**src/rtl/prog_loader.sv**
```systemverilog
// Byte-stream program loader: receives a framed, checksummed image on a valid/ready byte
// interface, writes it into RAM from address 0 and holds the CPU in reset until it is good.
module prog_loader #(
    parameter int WORD_SIZE  = 16,
    parameter int ADDR_WIDTH = 8,
    parameter int RAM_SIZE   = 256
) (
    input  logic                  clk,
    input  logic                  reset,
    input  logic                  start,
    input  logic                  in_valid,
    input  logic [7:0]            in_data,
    output logic                  in_ready,
    output logic                  mem_we,
    output logic [ADDR_WIDTH-1:0] mem_addr,
    output logic [WORD_SIZE-1:0]  mem_wdata,
    output logic                  cpu_reset,
    output logic                  busy,
    output logic                  done,
    output logic                  error
);

    typedef enum logic [2:0] {
        S_IDLE, S_LEN_HI, S_LEN_LO, S_DATA_HI, S_DATA_LO, S_CHECK, S_DONE, S_ERROR
    } state_t;

    state_t      state, state_d;
    logic [15:0] len_q;
    logic [15:0] count_q;
    logic [7:0]  xor_q;
    logic [7:0]  hi_q;
    logic        xfer;
    logic        restart;
    logic [15:0] len_rx;
    logic [15:0] count_inc;

    assign xfer      = in_valid & in_ready;
    assign restart   = start && (state == S_IDLE || state == S_DONE || state == S_ERROR);
    assign len_rx    = {hi_q, in_data};
    assign count_inc = count_q + 16'd1;

    function automatic logic receiving(input state_t s);
        return s inside {S_LEN_HI, S_LEN_LO, S_DATA_HI, S_DATA_LO, S_CHECK};
    endfunction

    // NOTE: state_d is defaulted before the case so every path assigns it and no latch is inferred.
    always_comb begin
        state_d = state;
        case (state)
            S_IDLE, S_DONE, S_ERROR: if (start) state_d = S_LEN_HI;
            S_LEN_HI:  if (xfer) state_d = S_LEN_LO;
            S_LEN_LO: begin
                if (xfer) begin
                    if (len_rx == 16'd0)                  state_d = S_CHECK;
                    else if (len_rx > 16'(RAM_SIZE))      state_d = S_ERROR;
                    else                                  state_d = S_DATA_HI;
                end
            end
            S_DATA_HI: if (xfer) state_d = S_DATA_LO;
            S_DATA_LO: if (xfer) state_d = (count_inc == len_q) ? S_CHECK : S_DATA_HI;
            S_CHECK:   if (xfer) state_d = (in_data == xor_q) ? S_DONE : S_ERROR;
            default:   state_d = S_IDLE;
        endcase
    end

    // Status outputs are registered from the next state so they change together with it.
    // NOTE: sequential state uses non-blocking assignments so every flop samples pre-edge values.
    always_ff @(posedge clk) begin
        if (reset) begin
            state     <= S_IDLE;
            in_ready  <= 1'b0;
            mem_we    <= 1'b0;
            mem_addr  <= '0;
            mem_wdata <= '0;
            cpu_reset <= 1'b1;
            busy      <= 1'b0;
            done      <= 1'b0;
            error     <= 1'b0;
            count_q   <= '0;
            xor_q     <= '0;
            hi_q      <= '0;
            len_q     <= '0;
        end else begin
            state     <= state_d;
            in_ready  <= receiving(state_d);
            busy      <= receiving(state_d);
            done      <= (state_d == S_DONE);
            error     <= (state_d == S_ERROR);
            cpu_reset <= (state_d != S_DONE);
            mem_we    <= 1'b0;

            if (restart) begin
                count_q <= '0;
                xor_q   <= '0;
            end

            if (xfer) begin
                case (state)
                    S_LEN_HI, S_DATA_HI: begin
                        hi_q  <= in_data;
                        xor_q <= xor_q ^ in_data;
                    end
                    S_LEN_LO: begin
                        len_q <= len_rx;
                        xor_q <= xor_q ^ in_data;
                    end
                    S_DATA_LO: begin
                        mem_we    <= 1'b1;
                        mem_addr  <= count_q[ADDR_WIDTH-1:0];
                        mem_wdata <= WORD_SIZE'({hi_q, in_data});
                        count_q   <= count_inc;
                        xor_q     <= xor_q ^ in_data;
                    end
                    default: ;
                endcase
            end
        end
    end

endmodule
```
**config.mk**
```make
export PLATFORM = ihp-sg13g2
export DESIGN_NAME = prog_loader
export DESIGN_NICKNAME = d
export VERILOG_FILES = /design/src/rtl/prog_loader.sv
export SDC_FILE = /design/constraint.sdc
export NUM_CORES = 1
export LEC_CHECK = 0
export BUFFER_PORTS_ARGS = -buffer_cell sg13g2_buf_4
export CORE_UTILIZATION = 58
export CTS_BUF_LIST = sg13g2_buf_8
export DETAILED_ROUTE_END_ITERATION = 16
export PLACE_DENSITY = 0.83
export SYNTH_ARGS = -nofsm -noshare
export SYNTH_HDL_FRONTEND = slang
export SYNTH_SLANG_ARGS = --single-unit
```
**constraint.sdc**
```tcl
create_clock -name clk -period 4.1 [get_ports clk]
set_input_delay 0.205 -clock clk [delete_from_list [all_inputs] [get_ports clk]]
set_output_delay 0.205 -clock clk [all_outputs]
set_load 0.005 [all_outputs]
```
== Yosys cells after proc, flatten, opt, wreduce, memory -nomap -nowiden ==
Index checks and enable logic that the tools add are counted.

* Register bits after elaboration: 80
* Bits of input ports: 12
* Output and inout port bits: 30
* Word-level logic and storage cells: 65

* $add $sub $neg: 1
* Magnitude comparators: 1
* Eq/ne operators: 17
* Multiplexer cells: 18
* Bitwise operators: 3
* Reduce and logical (&&, ||, !) cells: 13

{| class="wikitable"
|+ Operator list
! kind !! count
|-
| 2-to-1 mux 16 bit || 3
|-
| 2-to-1 mux 3 bit || 9
|-
| equality test 3 bit (second input constant) || 8
|-
| 2-to-1 mux 8 bit || 3
|-
| one-hot mux 3 bit (6 select lines) || 1
|-
| adder 16 x 1 -> 16 bit (second input constant) || 1
|-
| equality test 16 bit || 1
|-
| > comparator 16 x 9 -> 1 bit (second input constant) || 1
|-
| logical NOT 16 bit || 1
|-
| equality test 3 x 2 -> 1 bit (second input constant) || 4
|-
| equality test 8 bit || 1
|-
| XOR 8 bit || 1
|-
| equality test 3 x 1 -> 1 bit (second input constant) || 2
|-
| AND reduction 2 bit || 3
|-
| nonzero test 5 bit || 1
|-
| OR reduction 2 bit || 2
|-
| OR reduction 4 bit || 1
|-
| logical NOT 3 bit || 1
|-
| inequality test 3 bit (second input constant) || 1
|-
| OR reduction 3 bit || 1
|-
| logical OR 1 bit || 2
|-
| 2-to-1 mux 1 bit || 2
|-
| AND 1 bit || 1
|-
| logical AND 1 bit || 1
|-
| inverter 1 bit || 1
|}

== Longest topological paths before layout ==
Gate-level depths: netlist of run 1.

* Word-level depth: 7
* Depth in mapped cells: 9
* Depth with buffers taken out: 7

== Least setup slack after synthesis of run 1 ==
OpenSTA, ideal clock, no wires.

* Kind: reg2reg
* From: register count_q[5]
* To: register error
* Library setup time: 0.119 ns
* Data arrival time: 1.349 ns
* Data required time: 3.981 ns
* Slack: 2.632 ns
* Stages on the path, launching flop included: 9
* Buffers on the path: 1
* Clock period less this slack: 1.468 ns
* Cells stage by stage: dfrbpq_1 -> buf_16 -> nand4_1 -> nor4_2 -> a21oi_2 -> nand2b_2 -> and4_1 -> a221oi_1 -> and3_1

* Longest elaborated chain between the ends: 6

{| class="wikitable"
|+ RTL lines
! what !! RTL line !! RTL
|-
| start: declaration || 29 || <nowiki>logic [15:0] count_q;</nowiki>
|-
| start signal: assignment || 111 || <nowiki>count_q <= count_inc;</nowiki>
|-
| adder 16 x 1 -> 16 bit || 40 || <nowiki>assign count_inc = count_q + 16'd1;</nowiki>
|-
| equality test 16 bit || 60 || <nowiki>S_DATA_LO: if (xfer) state_d = (count_inc == len_q) ? S_CHECK : S_DATA_HI;</nowiki>
|-
| 2-to-1 mux 3 bit (2 in series) || 60 ||
|-
| one-hot mux 3 bit (6 select lines) || 49 || <nowiki>case (state)</nowiki>
|-
| equality test 3 bit || 88 || <nowiki>error <= (state_d == S_ERROR);</nowiki>
|-
| end signal: assignment || 88 ||
|-
| end: declaration || 20 || <nowiki>output logic error</nowiki>
|}

No other way between the ends.
A chain may end at the register's enable or synchronous reset.

== Final worst setup path of run 1 ==
* From: register state[1]
* To: register count_q[1]

* Longest elaborated chain between the ends: 7
* Elaborated cells on any way between the ends: 10
* Classes of those cells: 3 x eq/ne; 3 x mux; 4 x reduce/logical

{| class="wikitable"
|+ RTL lines
! what !! RTL line !! RTL
|-
| start: declaration || 27 || <nowiki>state_t state, state_d;</nowiki>
|-
| start signal: assignment || 84 || <nowiki>state <= state_d;</nowiki>
|-
| equality test 3 bit or logical NOT 3 bit (tied branches) || 38 || <nowiki>assign restart = start && (state == S_IDLE || state == S_DONE || state == S_ERROR);</nowiki>
|-
| logical OR 1 bit (2 in series) || 38 ||
|-
| logical AND 1 bit || 38 ||
|-
| 2-to-1 mux 16 bit || 92 || <nowiki>if (restart) begin</nowiki>
|-
| 2-to-1 mux 16 bit || 98 || <nowiki>case (state)</nowiki>
|-
| 2-to-1 mux 16 bit * || 97 || <nowiki>if (xfer) begin</nowiki>
|}

Every way passes the cells marked *; elsewhere a longest branch is shown, timed or not.

==> results of run 1 <==
==> metrics by stage <==
stage / hold slack, ns / util (%)
after CTS: 0.119 / 68.3
after detailed placement: 0.294 / 65.5
after global placement: 0.291 / 65.5
after global routing: 0.107 / 68.3
final: 0.132 / 68.3
after floorplan: 0.284 / -
==> how the worst min path moves through the flow <==
stage	depth (start not counted)	endpoint	slack (ns)	start
CTS	2	count_q[3]	0.12	reset
global placement	2	mem_addr[2]	0.29	mem_addr[2]
finish	2	count_q[3]	0.13	reset
detailed placement	2	mem_addr[1]	0.29	mem_addr[1]
floorplan	2	len_q[0]	0.28	len_q[0]
global route	2	count_q[3]	0.11	reset
==> cell type report <==
| cell class | count | area, µm² |
|---|---|---|
| multi-input combinational | 392 | 3680 |
| fill | 676 | 4400 |
| clock buffer | 17 | 401 |
| inverter | 10 | 54.4 |
| tie | 80 | 581 |
| sequential | 80 | 3920 |
| timing repair buffer | 78 | 864 |
==> critical path: stages (launching register included) <==
cell      delay [ns]
dfrbpq_1        0.22
nor2_1          0.19
nand2_1         0.15
nor2_1          0.26
buf_1           0.24
buf_1           0.21
buf_1           0.20
nand2_1         0.11
o21ai_1         0.09
nor2b_1         0.10
==> cell usage in the layout, fill, tap and decap left out, types with 11 or more instances in the layout <==
master and instances:
nand2_1 110, dfrbpq_1 80, tiehi 80, a21oi_1 70, buf_4 41, nor2_1 38
buf_1 37, o21ai_1 29, xnor2_1 18, buf_8 17, nand3_1 16, nand4_1 13
a22oi_1 12, nor2b_1 11
==> sequential cells by signal, indices dropped and copies added, names as in the netlist <==
name and cells:
busy 1, count_q 16, error 1, state 3
mem_addr 8, xor_q 8, mem_wdata 16, hi_q 8
done 1, mem_we 1, len_q 16, cpu_reset 1
==> power groups by stage <==
stage,Clock (W),Combinational (W),Sequential [W]
after floorplan,0,0.0000695,0.00108
after global placement,0,0.0000890,0.00109
after detailed placement,0,0.0000911,0.00109
after CTS,0.000503,0.0000920,0.00108
after global routing,0.000533,0.000106,0.00108
final,0.000494,0.0000947,0.00108
==> logic make-up after synthesis <==
family / Yosys count / share of synthesized area, %
simple gates: 244 / 25.5
compound gates: 118 / 13.7
flops: 80 / 47.7
buf+inv: 66 / 7.49
xor+xnor: 24 / 4.24
mux: 6 / 1.32
other cells: 1 / 0.0883
==> per-layer routing <==
| metal | vias up | track usage (%) | routed length, µm |
|---|---|---|---|
| Metal5 | - | 0 | 55 |
| Metal4 | 5 | 0.135 | 879 |
| Metal3 | 150 | 12.7 | 5980 |
| Metal1 | 2037 | - | - |
| Metal2 | 1731 | 24.0 | 7760 |
==> metrics, run 1 <==
post-CTS setup buffer count=0; largest net degree at the start of global routing=17; I/O Pins=42; period utilization=46.1%; initial drt markers=320; post-synth top area cell=dfrbpq_1; die area=23700 µm²; vias in the first global route=3894; clk buf depth=2; DP Area=9090 µm²; CTS buffer count=17; Max Freq=529 MHz; Slew headroom=85.0%; latest clock arrival within the worst-skew pair=0.23 ns; CTS resizes=0; Seq/Total Area, Yosys=47.7%; ys flop type=dfrbpq_1; combinational share of power=5.7%; Tapcells=0; sw frac=15.8%; Seq pwr share=64.7%; synth warn=1; total track usage=8.85%; Post-route DRC=0; Hold Buf Count CTS=0; failing checks=max-fanout violations; unrepaired setup endpoints after global routing=no; Die X=154 µm; sw power=0.000263 W; Syn Area/Cell=15.2 µm²; WL final=14700 µm; CTS tree=done; First-pass DRT Iterations=4; post-route ant nets=0; fin crit period=1.89 ns; crit path DAT=1.99 ns; Worst-path clk slew=0.03 ns; max-fanout violation count=1; H-tree Lvls=4; Layout area overhead=15.5%; Post-Syn Instances=539; Die H=154 µm; IO buf count=41; Power, Total=0.00167 W; row cnt=31; Worst Path Max Fanout=8; WL per Instance=22.3 µm; grt total ovfl=0; Post-Syn Area=8220 µm²; initial antenna violation count=0; Synth cell types=34; crit path kind=flop to flop; Setup crit start=state[1]; Vias/cell=5.97; Reg-to-Reg Start=state[1]; top post-synthesis cells by area=dfrbpq_1 (48%), nand2_1 (9.7%), a21oi_1 (7.7%), buf_1 (4.2%), nor2_1 (3.4%); share of layout cells above drive strength 1=9.59%; final hold violations=0; Core Area=13900 µm²; Critical Path RT=4.20 ns; RePlAce Congestion=0.480; outcome=finished, violations left; setup_tns=0 ns; Max Cap Violations=0; Final setup violation count=0; leakage=320 nW; Finished Cell Area=9490 µm²; r2r setup slk=2.21 ns; half-perimeter wire length after placement=11400 µm; clock power share=29.7%; vias=3923; nets=671; Clock Sinks=80; synthesized flop and latch total=80; DP Worst Slack=2.18 ns; skew final=0.0101 ns; share of the synthesized area in the top cell type=47.7%; top post-synthesis cells by count=nand2_1 (110), dfrbpq_1 (80), a21oi_1 (70); worst vdd ir=2.02 mV; Slew Viols, Final=0; Critical Path Source Type=flop; worst setup path end=count_q[1]; Antenna diodes=0; first-pass GRT wire length=24400 µm; cell with the most instances after synthesis=nand2_1; min setup slack post-route=2.21 ns; Root Buffer Master=buf_8; Worst-Margin Slew=0.376 ns; placed insts=640; starting density of the core=59.1%; Final Non-Filler Cells=657; internal cell power=0.00140 W; CP Capture Type=flop; worst hold path type=input port to flop; pwr dens=176 nW/µm²; worst r2r dst=count_q[1]; Reg2Reg Depth=9
(Power assumes the default switching activity.)
==> inputs of run 2 (changes only) <==
Clock period 4.1 ns to 1.9 ns, I/O delays scaled along.
==> metrics, run 2 (synthesis results as in run 1) <==
outcome=finished, violations left; failing checks=max-fanout violations; Die X=154 µm; row cnt=31; commonest non-fill, non-tap cell in the layout=nand2_1; RePlAce Congestion=0.474; total track usage=8.91%; starting density of the core=59.1%; share of layout cells above drive strength 1=9.95%; Worst-path clk slew=0.03 ns; CTS buffer count=17; fin crit period=1.76 ns; Metal2 WL=8020 µm; Layout area overhead=16.1%; length of routed Metal4 wiring=659 µm; IO buf count=41; pwr dens=377 nW/µm²; I/O Pins=42; Finished Cell Area=9540 µm²; Max Freq=567 MHz; Slew Viols, Final=0; fill cell count=686; unrepaired setup endpoints after global routing=no; initial drt markers=310; max-fanout violation count=1; Vias/cell=5.86; vias in the first global route=3839; half-perimeter wire length after placement=11400 µm; latest clock arrival within the worst-skew pair=0.23 ns; grt total ovfl=0; setup_tns=0 ns; Antenna diodes=0; Max Cap Violations=0; Core Area=13900 µm²; Power, Total=0.00360 W; Root Buffer Master=buf_8; skew final=0.00423 ns; WL per Instance=22.3 µm; Worst-Margin Slew=0.370 ns; Worst Path Max Fanout=7; worst hold path type=input port to flop; DR top layer=Metal4; CP Capture Type=flop; Slew headroom=85.2%; Clock Sinks=80; most frequent cells in the layout=nand2_1 (110), dfrbpq_1 (80), tiehi (80); crit path DAT=1.85 ns; Critical Path Source Type=flop; Post-route DRC=0; nets=677; WL final=14800 µm; initial antenna violation count=0; Reg area=3920 µm²; leakage=319 nW; final hold violations=0; die area=23700 µm²; Die H=154 µm; vias=3882; period utilization=92.8%; Tapcells=0; largest net degree at the start of global routing=17; Hold Buf Count CTS=0; H-tree Lvls=4; first-pass GRT wire length=24300 µm; biggest regs=count_q x16, len_q x16, mem_wdata x16; wire length on Metal3=6130 µm; clk buf depth=2; Final setup violation count=0; Critical Path RT=1.99 ns; Hold WS=0.0386 ns; crit path kind=flop to flop; worst vdd ir=8.17 mV; multi-input logic area=3680 µm²; First-pass DRT Iterations=4; post-route ant nets=0; DP Area=9130 µm²; CTS tree=done
## run 2: changes by cell type in the layout (fill, tap and decap cells not counted)
cell / previous run / this run
buf_2: 0 / 3
buf_1: 37 / 40
## run 2: critical path: stages (launching register included)
cell and delay (ns):
dfrbpq_1 0.25, nand3_1 0.27, nor3_1 0.21, and4_1 0.20, a221oi_1 0.04, nor4_1 0.32
nand4_1 0.19, a221oi_1 0.14
## run 2: area by class of cell
class	count	share of cell area, %
tie cells	80	6.08
multi-input cells	392	38.5
inverters	10	0.570
clock buffers	17	4.20
repair buffers	84	9.56
flip-flops and latches	80	41.1
## run 2: final timing paths
kind	end	depth (start not counted)	start	slack, ns
hold / removal	count_q[5]	2	reset	0.04
hold reg to reg	mem_addr[7]	2	mem_addr[7]	0.30
setup reg to reg	state[2]	7	count_q[2]	0.14
setup / recovery	state[2]	7	count_q[2]	0.14
## run 2: per-stage QoR
stage	cells	utilization, %	worst slack, ns
floorplan	618	-	0.432
global placement	644	65.7	0.282
finish	663	68.7	0.137
CTS	661	68.6	0.140
global route	663	68.7	0.00428
detailed placement	644	65.7	0.181
## run 2: timing repair
| action | 4_1_cts | 5_1_grt |
|---|---|---|
| setup buffers | 0 | 2 |
| hold endpoints to repair | 0 | 0 |
| gates resized for setup | 0 | 0 |
| setup endpoints to repair | 0 | 1 |
## run 2: power breakdown
group | total [W] | internal, W | switching, W
combinational | 0.000210 | 0.0000716 | 0.000138
clock | 0.00107 | 0.000650 | 0.000418
sequential | 0.00233 | 0.00231 | 0.0000178
## run 2: routing by layer
layer / track usage [%] / vias up
Metal2: 23.7 / 1718
Metal1: - / 2048
Metal5: 0 / -
Metal4: 0 / 0
Metal3: 13.2 / 116
